`config.mk`:
```
export PLATFORM = ihp-sg13g2
export DESIGN_NAME = sram_read_arbiter
export DESIGN_NICKNAME = d
export VERILOG_FILES = /design/src/rtl/sram_read_arbiter.sv
export SDC_FILE = /design/constraint.sdc
export NUM_CORES = 1
export LEC_CHECK = 0
export BUFFER_PORTS_ARGS = -buffer_cell sg13g2_buf_4
export CORE_MARGIN = 24
export CORE_UTILIZATION = 50
export DETAILED_ROUTE_END_ITERATION = 12
export HOLD_SLACK_MARGIN = 0.08
export PLACE_DENSITY_LB_ADDON = 0.08
export RECOVER_POWER = 50
export SLEW_MARGIN = 25
export SYNTH_ARGS = -nofsm -noshare
export SYNTH_HDL_FRONTEND = slang
export SYNTH_SLANG_ARGS = --single-unit
```
`constraint.sdc`:
```
create_clock -name clk -period 3.3 [get_ports clk]
set_input_delay 0.33 -clock clk [delete_from_list [all_inputs] [get_ports clk]]
set_output_delay 0.33 -clock clk [all_outputs]
set_load 0.02 [all_outputs]
```
`src/rtl/sram_read_arbiter.sv`:
```
`default_nettype none
// +----------------------------------------------------------------------------+
// | Module   : sram_read_arbiter                                               |
// | Brief    : Shares a 2R1W SRAM among NUM_REQUESTERS round-robin read        |
// |            clients and one write client; zero-fills the SRAM after reset.  |
// | Revision : 1.0 - initial release                                           |
// +----------------------------------------------------------------------------+
module sram_read_arbiter #(
  parameter int DATA_WIDTH     = 32,
  parameter int SIZE           = 1024,
  parameter int NUM_REQUESTERS = 4,
  parameter int ADDR_WIDTH     = $clog2(SIZE)
) (
  input  logic                                 clk,
  input  logic                                 reset_n,
  // read clients
  input  logic [NUM_REQUESTERS-1:0]            req_valid,
  input  logic [NUM_REQUESTERS*ADDR_WIDTH-1:0] req_addr,
  output logic [NUM_REQUESTERS-1:0]            req_ready,
  output logic [NUM_REQUESTERS-1:0]            resp_valid,
  output logic [NUM_REQUESTERS*DATA_WIDTH-1:0] resp_data,
  // write client
  input  logic                                 wr_valid,
  input  logic [ADDR_WIDTH-1:0]                wr_addr,
  input  logic [DATA_WIDTH-1:0]                wr_data,
  output logic                                 wr_ready,
  output logic                                 init_done,
  // SRAM read ports
  output logic                                 sram_read1_en,
  output logic [ADDR_WIDTH-1:0]                sram_read1_addr,
  output logic                                 sram_read2_en,
  output logic [ADDR_WIDTH-1:0]                sram_read2_addr,
  input  logic [DATA_WIDTH-1:0]                sram_read1_data,
  input  logic [DATA_WIDTH-1:0]                sram_read2_data,
  // SRAM write port
  output logic                                 sram_write_en,
  output logic [ADDR_WIDTH-1:0]                sram_write_addr,
  output logic [DATA_WIDTH-1:0]                sram_write_data
);

  localparam int IDX_W = $clog2(NUM_REQUESTERS);
  // One extra bit so a power-of-two SIZE never wraps the sweep back to 0.
  localparam int CNT_W = ADDR_WIDTH + 1;

  localparam logic [CNT_W-1:0] c_LAST_ADDR = CNT_W'(SIZE - 1);
  localparam logic [IDX_W:0]   c_NUM_REQ   = (IDX_W + 1)'(NUM_REQUESTERS);

  typedef enum logic [0:0] {
    ST_INIT = 1'b0,
    ST_RUN  = 1'b1
  } state_t;

  state_t                    r_state;
  state_t                    w_state_next;
  logic [CNT_W-1:0]          r_sweep;
  logic [IDX_W-1:0]          r_rr_ptr;
  logic [IDX_W-1:0]          w_rr_next;
  logic [NUM_REQUESTERS-1:0] r_resp_valid;
  logic [NUM_REQUESTERS-1:0] r_port_sel;

  // Reset gates every output so nothing leaks to the SRAM while reset_n is low.
  logic w_init;
  logic w_run;

  logic                      w_g1_found;
  logic                      w_g2_found;
  logic [IDX_W-1:0]          w_g1_idx;
  logic [IDX_W-1:0]          w_g2_idx;
  logic [NUM_REQUESTERS-1:0] w_grant1;
  logic [NUM_REQUESTERS-1:0] w_grant2;
  logic [IDX_W:0]            w_sum;
  logic [IDX_W-1:0]          w_cand;
  logic [IDX_W-1:0]          w_last;
  logic [IDX_W:0]            w_last_inc;

  logic [ADDR_WIDTH-1:0]     w_req_addr [NUM_REQUESTERS];

  // Unpack the flat per-client address bus.
  generate
    for (genvar gi = 0; gi < NUM_REQUESTERS; gi++) begin : g_unpack
      assign w_req_addr[gi] = req_addr[gi*ADDR_WIDTH +: ADDR_WIDTH];
    end
  endgenerate

  // State register: reset always returns to the zero-fill sweep.
  always_ff @(posedge clk) begin
    if (!reset_n) begin
      r_state <= ST_INIT;
    end else begin
      r_state <= w_state_next;
    end
  end

  // Next state and SRAM write port: sweep writes zeros, then pass the write client through.
  always_comb begin
    w_state_next    = r_state;
    w_init          = 1'b0;
    w_run           = 1'b0;
    sram_write_en   = 1'b0;
    sram_write_addr = '0;
    sram_write_data = '0;
    case (r_state)
      ST_INIT: begin
        w_init = reset_n;
        if (r_sweep == c_LAST_ADDR) begin
          w_state_next = ST_RUN;
        end
        if (reset_n) begin
          sram_write_en   = 1'b1;
          sram_write_addr = r_sweep[ADDR_WIDTH-1:0];
        end
      end
      ST_RUN: begin
        w_run = reset_n;
        if (reset_n) begin
          sram_write_en   = wr_valid;
          sram_write_addr = wr_addr;
          sram_write_data = wr_data;
        end
      end
      default: begin
        w_state_next = ST_INIT;
      end
    endcase
  end

  // Sweep address counter; saturates at SIZE once the sweep is done.
  always_ff @(posedge clk) begin
    if (!reset_n) begin
      r_sweep <= '0;
    end else if (r_state == ST_INIT) begin
      r_sweep <= r_sweep + CNT_W'(1);
    end
  end

  // Round-robin scan from rr_ptr: first valid client takes port 1, second takes port 2.
  always_comb begin
    w_g1_found = 1'b0;
    w_g2_found = 1'b0;
    w_g1_idx   = '0;
    w_g2_idx   = '0;
    w_grant1   = '0;
    w_grant2   = '0;
    w_sum      = '0;
    w_cand     = '0;
    for (int k = 0; k < NUM_REQUESTERS; k++) begin
      w_sum = {1'b0, r_rr_ptr} + (IDX_W + 1)'(k);
      if (w_sum >= c_NUM_REQ) begin
        w_sum = w_sum - c_NUM_REQ;
      end
      w_cand = w_sum[IDX_W-1:0];
      if (w_run && req_valid[w_cand]) begin
        if (!w_g1_found) begin
          w_g1_found       = 1'b1;
          w_g1_idx         = w_cand;
          w_grant1[w_cand] = 1'b1;
        end else if (!w_g2_found) begin
          w_g2_found       = 1'b1;
          w_g2_idx         = w_cand;
          w_grant2[w_cand] = 1'b1;
        end
      end
    end
  end

  // Pointer advances past the last client granted this cycle.
  always_comb begin
    w_rr_next  = r_rr_ptr;
    w_last     = w_g2_found ? w_g2_idx : w_g1_idx;
    w_last_inc = {1'b0, w_last} + (IDX_W + 1)'(1);
    if (w_last_inc >= c_NUM_REQ) begin
      w_last_inc = w_last_inc - c_NUM_REQ;
    end
    if (w_g1_found) begin
      w_rr_next = w_last_inc[IDX_W-1:0];
    end
  end

  // Round-robin pointer register.
  always_ff @(posedge clk) begin
    if (!reset_n) begin
      r_rr_ptr <= '0;
    end else begin
      r_rr_ptr <= w_rr_next;
    end
  end

  // Remember which clients were granted and on which port, for next-cycle routing.
  always_ff @(posedge clk) begin
    if (!reset_n) begin
      r_resp_valid <= '0;
      r_port_sel   <= '0;
    end else begin
      r_resp_valid <= w_grant1 | w_grant2;
      r_port_sel   <= w_grant2;
    end
  end

  // Read port drive; idle ports park at address 0.
  always_comb begin
    req_ready       = w_grant1 | w_grant2;
    sram_read1_en   = w_g1_found;
    sram_read2_en   = w_g2_found;
    sram_read1_addr = w_g1_found ? w_req_addr[w_g1_idx] : '0;
    sram_read2_addr = w_g2_found ? w_req_addr[w_g2_idx] : '0;
  end

  assign resp_valid = r_resp_valid & {NUM_REQUESTERS{reset_n}};
  assign wr_ready   = w_run;
  assign init_done  = w_run;

  // Each client sees the data of the port it was granted last cycle.
  generate
    for (genvar gi = 0; gi < NUM_REQUESTERS; gi++) begin : g_resp
      assign resp_data[gi*DATA_WIDTH +: DATA_WIDTH] =
        r_port_sel[gi] ? sram_read2_data : sram_read1_data;
    end
  endgenerate

endmodule
`default_nettype wire

```
# After elaboration in Yosys (flattened, before gate mapping)
# Cells that the tools add are included.
# classes
add_sub_neg,10
order_cmp,15
n_eq_ne,1
mux,85
n_bitwise,10
reduce_logical,8
# op_table
operator,n
2-to-1 mux 32 bit,6
2-to-1 mux 10 bit,8
2-to-1 mux 4 bit,15
2-to-1 mux 2 bit,21
binary-select mux 10 bit (select 2 bit),2
OR 4 bit,6
2-to-1 mux 1 bit,23
one-hot mux 10 bit (2 select lines),1
greater-or-equal comparator 3 bit (second input constant),6
less-than comparator 2 x 3 -> 1 bit (second input constant),4
adder 11 x 1 -> 11 bit (second input constant),1
equality test 11 x 10 -> 1 bit (second input constant),1
subtractor 2 x 1 -> 2 bit (second input constant),5
binary-select mux 1 bit (select 2 bit),4
demux 1 bit (select 2 bit),4
greater-or-equal comparator 2 x 1 -> 1 bit (second input constant),4
logical AND 1 bit,8
adder 2 x 1 -> 3 bit (second input constant),2
adder 2 x 2 -> 3 bit (second input constant),2
NOT 2 -> 3 bit,2
bitwise AND 4 bit,1
greater-or-equal comparator 2 x 3 -> 1 bit (second input constant),1
one-hot mux 1 bit (2 select lines),1
NOT 1 bit,1
# totals
register_bits,22
inputBits,153
output_inout_bits,203

# Logic depth before layout (Yosys ltp)
# Gate-level depths: netlist (run 1).
# depth
word_depth,19
mapped_depth,10
depth_no_buf,7

# Worst setup path after synthesis (run 1)
# No wires, ideal clock.
# synth_path
kind,input-to-output
startpoint,input req_valid[0]
endpoint,output sram_read1_addr[0]
t_arrival_ns,1.359
slack_ns,1.611
path_stages,9
n_path_buf,3
cell_sequence,buf_8 mux2_1 buf_4 and2_1 nor4_2 buf_4 mux2_1 nand2_1 o21ai_1
# synth_via
elab_chain_len,15
elab_cells_between_ends,28
classes_between,23 x mux; 1 x bitwise; 4 x reduce/logical
# synth_lines
item,line,source
"start, declared",17,"input logic [NUM_REQUESTERS-1:0] req_valid,"
binary-select mux 1 bit (select 2 bit),152,if (w_run && req_valid[w_cand]) begin
2-to-1 mux 1 bit (not written as such),152,
logical AND 1 bit,152,
2-to-1 mux 2 bit / 2-to-1 mux 1 bit (equally long branches),152,
2-to-1 mux 2 bit,153,if (!w_g1_found) begin
2-to-1 mux 2 bit,152,
2-to-1 mux 2 bit,153,
2-to-1 mux 2 bit,152,
2-to-1 mux 2 bit,153,
2-to-1 mux 2 bit,152,
NOT 2 -> 3 bit (not written as such),204,sram_read1_addr = w_g1_found ? w_req_addr[w_g1_idx] : '0;
binary-select mux 10 bit (select 2 bit),204,
2-to-1 mux 10 bit (not written as such) (2 in series),204,
2-to-1 mux 10 bit *,204,
"end, declared",30,"output logic [ADDR_WIDTH-1:0] sram_read1_addr,"
# Mark *: on every way between the ends. The rest lies on a longest branch, timed or not. The select of a mux whose other input is x is not followed.

# Worst setup path after layout (run 1)
# layout_path
startpoint,register r_rr_ptr[1]
endpoint,output sram_read1_addr[3]
# layout_via
elab_chain_len,17
elab_cells_between_ends,43
classes_between,7 x add/sub; 4 x order compare; 27 x mux; 1 x bitwise; 4 x reduce/logical
# layout_lines
item,line,source
"start, declared",56,logic [IDX_W-1:0] r_rr_ptr;
"start signal, assigned",184,r_rr_ptr <= w_rr_next;
branches (longest 16 deep; another with adder 2 x 1 -> 3 bit),-,
2-to-1 mux 10 bit *,204,
# Mark *: on every way between the ends. The select of a mux whose other input is x is not followed.

==> metrics.md, run 1 <==
| Metric | Value |
|---|---|
| Status | finished clean |
| Non-Filler Instances | 1,004 |
| Worst Hold Class | reg2reg |
| Register-to-Register Path Depth | 9 |
| Largest net degree at the start of global routing | 9 |
| H-tree Lvls | 2 |
| I/O pins | 356 |
| DIE WIDTH | 177 µm |
| CP Launch Type | flop |
| Post-synthesis sequential area ratio | between 10% and 20% |
| Number of global-route vias before repair | 5,751 |
| Reg2Reg Setup Slack | 1.34 ns |
| Multi-input logic area | 6410 µm² |
| Port-buffer cells | 355 |
| Core Area | 16,100 µm² |
| Synth Warn # | 1 |
| # setup viols final | 0 |
| Max-Cap Viols | 0 |
| Number of DRC markers in iteration 0 | 355 |
| Tmin final | around 2.7 ns |
| Worst setup EP type | output pin |
| CTS tree | built |
| Synth Flop Type | dfrbpq_1 |
| Die Area | ~31,000 µm² |
| Worst path slowest cell | nor4_2 |
| Initial Util | 52.0% |
| Final Hold Viols | 0 |
| Peak VDD IR | 1.22 mV |
| Clock Sinks | 22 |
| Post-CTS Setup Inserts | 0 |
| CP cell instances | buf_1 -> mux2_1 -> and2_1 -> nor4_2 -> buf_1 -> mux2_1 -> nand2_1 -> o21ai_1 -> buf_4 |
| Netlist cell types | 39 |
| NumNets Final | between 1,000 and 1,500 |
| First-pass GRT wire length | a little under 50,000 µm |
| Headroom to the max-slew limit | 85.3% |
| Worst path arrival time | ~2.3 ns |
| CTS hold repair buffers | 0 |
| FF-to-FF Start | r_rr_ptr[1] |
| ANT nets after route | 0 |
| Register bit count reported by yosys | 22 |
| Avg Vias per Cell | 6.05 |
| Register area | 1080 µm² |
| Clk root buf | buf_4 |
| Antenna violations before repair | 0 |
| Fmax | 376 MHz |
| Pwr dens | 66.2 nW/µm² |
| Crit Path Category | reg2out |
| Slew Viols, Final | 0 |
| Num CTS Buffers | 5 |
| Drt drc | 0 |
| Cells on Worst Hold Path | 2 |
| Ranking of synthesized cells by area | mux2_1 (39%), dfrbpq_1 (13%), and2_1 (5.4%) |
| RSZ-0062 raised after global routing | no |
| Clock buffer depth | 2 |
| # Taps | 0 |
| Required time worst endpoint | 2.97 ns |
| Row Count | 33 |
| CP peak stage delay | roughly 0.34 ns |
| Worst-path maximum fanout | 8 |
| Pleak | 329 nW |
| Largest area contributor in the netlist | mux2_1 |
| Wirelength per Cell | 35.0 µm |
| Mapped cell area | 8380 µm² |
| Post-CTS sizing | 0 |
| R2r endpoint | r_rr_ptr[1] |
| DP HPWL | approximately 32,000 µm |
| Share of cells above drive strength 1 | ~27% |
| DP Cell Count | 997 |
| Vias | 6,071 |
| GPL Wtd Cong | ~0.72 |
| Final wirelength | 35,200 µm |
| Post-synth top area share | 38.6% |
| Max-fanout violation count | 0 |
| Final TNS setup | 0 ns |
| Clock Latency Late Sink | ~0.19 ns |
| First drt pass iteration count | 4 |
| Worst-margin pin slew | between 0.3 and 0.4 ns |
| Final Cycle Share | 80.5% |
| Clk_skew | 0.00590 ns |
| Total GRT Usage | 14.3% |
| Synthesized area per cell | about 14 µm² |
| Congestion Overflow GR | 0 |
| Hold wc startpoint | r_sweep[0] |
| Mapped Cells | 619 |
| Fillers | 700 |
| Die Y | about 180 µm |
| Clock Pin Slew Worst Setup and Hold Paths | about 0.050 ns |
| Antenna Cells | 0 |
| Area growth from synthesis to layout | 52.7% |
| Hold EP | r_sweep[0] |
## logic make-up after synthesis
| family | after synthesis | share of synthesized area (%) |
|---|---|---|
| DFF | 22 | 12.9 |
| xor gates and xnor gates | 13 | 2.25 |
| and+or+nand+nor | 215 | 23.0 |
| other | 1 | 0.0867 |
| buffers and inverters | 89 | 10.5 |
| muxes | 180 | 39.3 |
| AOI/OAI and AO/OA | 99 | 12.1 |
## power breakdown
part | internal [mW] | switching [mW]
Clock | 0.0576 | 0.0568
Sequential | 0.363 | 0.00273
Combinational | 0.187 | 0.179
## through the flow
stage               total power, mW  worst slack [ns]  instance area [µm²]  hold WS (ns)  util, %
finish                        0.847             0.643                12800         0.315     79.4
floorplan                     0.529              1.61                 8530         0.286        -
detailed placement            0.767             0.810                13400         0.303     83.4
CTS                           0.881             0.682                13500         0.316     83.9
global placement              0.755             0.921                13400         0.296     83.4
global route                  0.880             0.478                12800         0.342     79.4
## registers in the layout, summed over array words and instances, names as in the netlist
name,count
r_sweep,11
r_rr_ptr,2
r_resp_valid,4
r_port_sel,4
r_state,1
## cells in the final DEF, fill, tap and decap left out, types with 2 or more instances in the layout
cell	netlist	routed
xnor2_1	3	3
xor2_1	10	10
nor2_1	29	29
inv_2	2	2
nand2_2	2	2
buf_4	14	260
nor4_1	5	5
or3_1	3	3
inv_1	20	22
nor2b_1	9	10
nand3_1	22	22
buf_1	33	167
a221oi_1	6	6
and3_1	3	3
nor3_1	10	10
tiehi	1	22
a21oi_1	34	34
o21ai_1	33	33
or2_1	3	3
and2_1	50	50
a22oi_1	9	9
a21o_1	16	16
mux2_1	178	178
nand3b_1	5	5
dfrbpq_1	22	22
nand2_1	42	42
nand4_1	7	7
nand2b_1	18	18
## worst max-delay path by stage
stage / start / to / slack, ns / depth (start not counted)
after global routing: r_rr_ptr[1] / sram_read2_addr[1] / 0.48 / 11
after global placement: req_valid[0] / sram_read2_addr[5] / 0.92 / 13
after CTS: r_rr_ptr[1] / sram_read1_addr[3] / 0.68 / 9
after floorplan: req_valid[0] / sram_read1_addr[0] / 1.61 / 9
final: r_rr_ptr[1] / sram_read1_addr[3] / 0.64 / 9
after detailed placement: req_valid[0] / sram_read2_addr[1] / 0.81 / 13
## cell type report
| class | instances | share of cell area, % |
|---|---|---|
| flip-flops and latches | 22 | 8.43 |
| clock buffers | 5 | 0.567 |
| multi-input cells | 507 | 50.1 |
| repair buffers | 424 | 38.6 |
| tie cells | 22 | 1.25 |
| inverters | 22 | 0.965 |
| clock inverters | 2 | 0.0851 |
## per-layer routing
metal | GRT usage, % | vias to the layer above | part of all wire, % | routed length [µm]
Metal1 | - | 2940 | - | -
Metal2 | 36.2 | 2858 | 50 | 17500
Metal3 | 21.9 | 264 | 45 | 15800
Metal4 | 0.749 | 9 | 5.3 | 1870
Metal5 | 0 | - | 0.12 | 43
## critical path, delay by kind of cell, from the launching register on
kind,cells,cell delay [ns]
AO/OA/AOI/OAI,1,0.14
buffers and inverters,3,0.68
flip-flops,1,0.31
multiplexers,2,0.45
AND/OR/NAND/NOR,3,0.55
## cell usage after synthesis (16+ instances only)
library cell and number:
nor2_1 29, a21oi_1 34, nand2b_1 18, dfrbpq_1 22, o21ai_1 33, nand2_1 42, nand3_1 22, mux2_1 178
inv_1 20, a21o_1 16, and2_1 50, buf_1 33
Power figures use the tool's default switching activity.
==> inputs of run 2 (changes only) <==
Settings changed: ABC_AREA set to 1, CORE_UTILIZATION 50 to 40.
Clock period 3.3 ns to 2.35 ns, I/O delays scaled along.
==> metrics.md, run 2 <==
| Metric | Value |
|---|---|
| Mapped cell area | 7420 µm² |
| Number of DRC markers in iteration 0 | roughly 350 |
| Max FFs per register | 11 |
| FF-to-FF Start | r_rr_ptr[0] |
| CTS tree | built |
| Num CTS Buffers | 5 |
| Headroom to the max-slew limit | roughly 88% |
| Area growth from synthesis to layout | 63.8% |
| Mapped Cells | 793 |
| Number of global-route vias before repair | 5,970 |
| Fillers | roughly 1,100 |
| Post-synth top area share | approximately 21% |
| Synth Flop Type | dfrbpq_1 |
| Crit Path Category | reg2out |
| Most frequent cells in the layout | buf_4 (259), nand2_1 (217), buf_1 (177), o21ai_1 (152), inv_1 (99) |
| CP Launch Type | flop |
| Row Count | 35 |
| Dominant cell by count in the synthesized netlist | nand2_1 |
| Final Cycle Share | a little over nine tenths |
| Tmin final | around 2.2 ns |
| Core Area | 18,000 µm² |
| DIE WIDTH | 184 µm |
| Die Area | 33,900 µm² |
| Peak VDD IR | 6.14 mV |
| Register bit count reported by yosys | 22 |
| DP HPWL | 29,600 µm |
| CP startpoint | r_rr_ptr[0] |
| Worst Hold Class | reg2reg |
| Final Hold Viols | 0 |
| Grt peak-use layer | Metal2 |
| Synthesized area per cell | 9.35 µm² |
| Final wirelength | 32,800 µm |
| Die Y | 184 µm |
| Clock Pin Slew Worst Setup and Hold Paths | 0.04 ns |
| Metal4 usage | 0% |
| GPL Wtd Cong | 0.666 |
| Synth Warn # | 1 |
| Total GRT Usage | between 10% and 20% |
| Vias | roughly 6,400 |
| Share of cells above drive strength 1 | 25.0% |
| Simple-gate share of the synthesized area | roughly 44% |
| Wirelength per Cell | 27.2 µm |
| Worst-margin pin slew | about 0.29 ns |
| Netlist cell types | 30 |
| Hold wc startpoint | r_sweep[10] |
| Fmax | 451 MHz |
| Metal2 Use GR | 29.3% |
| Routed wl Metal3 | approximately 16,000 µm |
| ANT nets after route | 0 |
| Status | finished clean |
| Worst-case hold slack | between 0.3 and 0.4 ns |
| Worst path arrival time | just under 2 ns |
| Metal2 wire length | 16,500 µm |
| Ranking of synthesized cells by area | nand2_1 (21%), o21ai_1 (19%), dfrbpq_1 (15%) |
| # Taps | 0 |
| Commonest non-fill, non-tap cell in the layout | buf_4 |
| Required time worst endpoint | around 2.1 ns |
| NumNets Final | 1,359 |
| H-tree Lvls | 2 |
| Clock buffer depth | 2 |
| # setup viols final | 0 |
| Clock Latency Late Sink | 0.19 ns |
| Pwr dens | 91.7 nW/µm² |
| Slew Viols, Final | 0 |
| Multiplexer share of the synthesized area | 0% |
| CTS hold repair buffers | 0 |
| Most flops, register | r_sweep |
| Clk_skew | approximately 0.0052 ns |
| Largest area contributor in the netlist | nand2_1 |
| First-pass GRT wire length | 46,000 µm |
| Clock Sinks | 22 |
| Antenna Cells | 0 |
| Clk root buf | buf_4 |
| Post-synthesis sequential area ratio | between 10 and 15% |
| Most frequent cells after synthesis | nand2_1 (219), o21ai_1 (152), inv_1 (97) |
| Max-fanout violation count | 0 |
| Biggest regs | r_sweep x11, r_port_sel x4, r_resp_valid x4 |
| Drt drc | 0 |
| Worst setup EP type | output pin |
| Avg Vias per Cell | 5.32 |
| Largest net degree at the start of global routing | 9 |
| Antenna violations before repair | 0 |
| I/O pins | 356 |
| DR WL Metal4 | 737 µm |
| First drt pass iteration count | 4 |
| Final TNS setup | 0 ns |
| Metal3 Use GR | 20.9% |
| Congestion Overflow GR | 0 |
| Post-synthesis xor/xnor area fraction | less than 1% |
| Pleak | approximately 430 nW |
| Max-Cap Viols | 0 |
| Port-buffer cells | between 300 and 400 |
| Complex-gate fraction of the synthesized area | 24.6% |
| Initial Util | between 40 and 50% |
| Worst-path maximum fanout | 8 |
| Largest family of logic cells by synthesized area | simple AND/OR/NAND/NOR gates |
[run 2: cell types whose count changed after synthesis, sizes merged, moves of 35 or more]
| cell | delta |
|---|---|
| nand2 | +187 |
| mux2 | -179 |
| o21ai | +119 |
| inv | +82 |
| and2 | -50 |
| nand3 | +35 |
[run 2: what timing repair did]
| item | in CTS | in global routing |
|---|---|---|
| setup endpoints to repair | 4 | 20 |
| pin swaps | 1 | 2 |
| gates resized for setup | 1 | 14 |
| setup buffers | 3 | 6 |
[run 2: layout make-up]
class                      count  area (µm²)  share of cell area (%)
multi-input combinational    609        5130                    42.3
sequential                    22        1080                    8.90
inverter                     104         611                    5.03
timing repair buffer         442        5080                    41.8
clock inverter                 2        10.9                  0.0896
tie                           22         160                    1.31
clock buffer                   5        72.6                   0.597
[run 2: logic make-up after synthesis]
family,after synthesis
and+or+nand+nor,410
AOI/OAI and AO/OA,198
buffers and inverters,161
DFF,22
xor gates and xnor gates,1
other,1
[run 2: final timing paths]
path	end	slack, ns	depth (start not counted)
max reg2reg	r_rr_ptr[1]	0.70	16
min reg2reg	r_sweep[10]	0.31	2
max	sram_read2_addr[4]	0.13	18
min	r_sweep[10]	0.31	2
[run 2: metal layers]
metal / vias up / part of all wire, %
Metal1: 3343 / -
Metal2: 2920 / 50
Metal3: 147 / 48
Metal4: 2 / 2.2
Metal5: - / 0.0061
[run 2: metrics by stage]
step                total power, mW  utilization (%)  cells  setup slack [ns]  instance area [µm²]
CTS                            1.17             71.3   1200           0.00560                12800
finish                         1.11             67.6   1206             0.133                12100
floorplan                     0.683                -    814             0.583                 7570
global route                   1.16             67.6   1206          -0.00818                12100
global placement               1.00             70.6   1189             0.262                12700
detailed placement             1.00             70.7   1190             0.148                12700
[run 2: critical path, cell delays in order (launching register included)]
cell and delay, ns:
dfrbpq_2 0.23, buf_4 0.12, nand2_1 0.07, nand3_1 0.05, nand3_1 0.12, buf_1 0.11
nand2_2 0.07, nand2_2 0.08, nor2_2 0.10, nand2_1 0.07, nand3_1 0.07, nand2_2 0.09
buf_2 0.09, buf_2 0.11, buf_1 0.08, nor2_1 0.06, nand2_1 0.05, a21oi_1 0.09
buf_4 0.13
[run 2: report_power, final]
part / total, mW / internal, mW / switching, mW
clock: 0.162 / 0.0809 / 0.0812
combinational: 0.440 / 0.222 / 0.218
sequential: 0.511 / 0.509 / 0.00157
total: 1.11 / 0.812 / 0.301
==> inputs of run 3 (changes only) <==
Settings changed: ABC_AREA 1 to not set, CORE_ASPECT_RATIO set to 1.75, CORE_UTILIZATION 40 to 42, SETUP_SLACK_MARGIN set to 0.02.
==> metrics.md, run 3 (same netlist as run 1, synthesis figures left out) <==
| Metric | Value |
|---|---|
| Status | finished clean |
| Final TNS setup | 0 ns |
| Clock Latency Late Sink | ~0.14 ns |
| Worst Hold Class | reg2reg |
| Tmin final | 2.19 ns |
| Row Count | 48 |
| Max FFs per register | 11 |
| Flop pwr share | around two fifths |
| CP cell instances | buf_4 -> mux2_1 -> buf_1 -> mux2_2 -> o21ai_1 -> o21ai_1 -> and2_1 -> buf_2 -> mux2_1 -> buf_4 |
| Commonest non-fill, non-tap cell in the layout | buf_4 |
| Headroom to the max-slew limit | 87.4% |
| Final Cycle Share | 93.4% |
| Die Area | 36,300 µm² |
| Num CTS Buffers | 5 |
| First drt pass iteration count | 5 |
| Share of cells above drive strength 1 | 27.2% |
| First-pass GRT wire length | 46,800 µm |
| Clock buffer depth | 2 |
| Avg Vias per Cell | 5.81 |
| Pint | slightly above 900 µW |
| Antenna violations before repair | 0 |
| FF-to-FF Start | r_rr_ptr[1] |
| Worst setup EP type | output pin |
| Total GRT Usage | 11.8% |
| Worst path arrival time | just under 2 ns |
| NumNets Final | approximately 1,200 |
| Pwr dens | 98.3 nW/µm² |
| Fillers | 1,015 |
| Clk root buf | buf_8 |
| Required time worst endpoint | 2.12 ns |
| Max-fanout violation count | 0 |
| Drt drc | 0 |
| Fmax | about 460 MHz |
| Crit Path Category | reg2out |
| Congestion Overflow GR | 0 |
| Final wirelength | 33,200 µm |
| Switching share of total power | roughly a quarter |
| Clock Sinks | 22 |
| CP Launch Type | flop |
| Die Y | 235 µm |
| Peak VDD IR | roughly 2.3 mV |
| Vias | 5,887 |
| DIE WIDTH | 155 µm |
| Number of global-route vias before repair | 5,700 |
| Pleak | 507 nW |
| Worst path top cell family by delay | buffers and inverters |
| Core Area | between 15,000 and 20,000 µm² |
| Antenna Cells | 0 |
| Number of DRC markers in iteration 0 | around 340 |
| Largest net degree at the start of global routing | 9 |
| Worst path slowest cell | dfrbpq_1 |
| Register-to-Register Path Depth | 8 |
| Most frequent cells in the layout | buf_4 (258), mux2_1 (178), buf_1 (172), and2_1 (50), nand2_1 (42) |
| GPL Wtd Cong | 0.740 |
| Slew Viols, Final | 0 |
| Final Util | 66.9% |
| Max-Cap Viols | 0 |
| # setup viols final | 0 |
| Critical path depth in cells | 10 |
| Combinational power share | 39.4% |
| Initial Util | between 40% and 50% |
| RSZ-0062 raised after global routing | no |
| DP HPWL | 29,900 µm |
| Wirelength per Cell | roughly 33 µm |
| CTS tree | built |
| Clock Pin Slew Worst Setup and Hold Paths | 0.03 ns |
| CP peak stage delay | 0.26 ns |
| Port-buffer cells | 355 |
| Buffer and inverter count on the worst path | 4 |
| CP startpoint | r_rr_ptr[1] |
| Clk_skew | 0.00283 ns |
| Final Hold Viols | 0 |
| Hold wc startpoint | r_sweep[0] |
| Cells on Worst Hold Path | 2 |
| Worst-margin pin slew | 0.317 ns |
| Worst-path maximum fanout | 8 |
| I/O pins | 356 |
| Most flops, register | r_sweep |
| H-tree Lvls | 2 |
| # Taps | 0 |
| ANT nets after route | 0 |
| Area growth from synthesis to layout | 54.3% |
| Sw power | 336 µW |
| Biggest regs | r_sweep x11, r_port_sel x4, r_resp_valid x4 |
| Clock power frac | between 20% and 30% |
[run 3: changes by cell type in the layout (fill, tap and decap cells not counted), moves of 35 or more]
cell     previous run  this run
nand2_1           217        42
o21ai_1           152        33
mux2_1              0       178
and2_1              0        50
inv_1              99        23
nand3_1            57        22
[run 3: path summary, 6_finish.rpt]
kind	endpoint	slack (ns)
max	sram_read2_addr[4]	0.16
min	r_sweep[0]	0.32
max reg2reg	r_rr_ptr[1]	0.63
min reg2reg	r_sweep[0]	0.32
[run 3: metal layers]
metal	wire (µm)	global-route usage [%]
Metal5	4	0
Metal3	15900	18.9
Metal2	15700	28.5
Metal4	1620	0.813
[run 3: repair_timing]
item / in CTS / in global routing
endpoints found under the hold margin: 0 / 0
endpoints found under the setup margin: 0 / 3
resized for setup: 0 / 0
setup buffers: 0 / 6
hold buffers: 0 / 0
[run 3: cell type report]
type                    instances  area (µm²)  area share, %
multi-input cells             507        6410           49.6
repair buffers                434        5030           38.9
flip-flops and latches         22        1080           8.34
tie cells                      22         160           1.24
inverters                      22         122          0.940
clock buffers                   5         118          0.912
clock inverters                 2        10.9         0.0842
[run 3: tightest hold or removal path, cell delays in order (launching register included)]
cell and delay, ns:
dfrbpq_1 0.19, nor2b_1 0.07, nor3_1 0.04
[run 3: power by group through the flow]
stage / Clock (mW) / Sequential [mW] / Combinational, mW
floorplan: 0 / 0.518 / 0.225
global placement: 0 / 0.520 / 0.535
detailed placement: 0 / 0.520 / 0.550
CTS: 0.261 / 0.515 / 0.553
global route: 0.273 / 0.515 / 0.533
finish: 0.254 / 0.515 / 0.501
[run 3: metrics by stage]
stage | cells | setup slack [ns] | hold WS, ns | power (mW) | cell area, µm²
CTS | 1008 | 0.174 | 0.288 | 1.33 | 13600
finish | 1014 | 0.156 | 0.325 | 1.27 | 12900
global route | 1014 | 0.0464 | 0.360 | 1.32 | 12900
floorplan | 640 | 0.851 | 0.286 | 0.742 | 8530
detailed placement | 1001 | 0.339 | 0.315 | 1.07 | 13500
global placement | 1001 | 0.391 | 0.302 | 1.05 | 13500
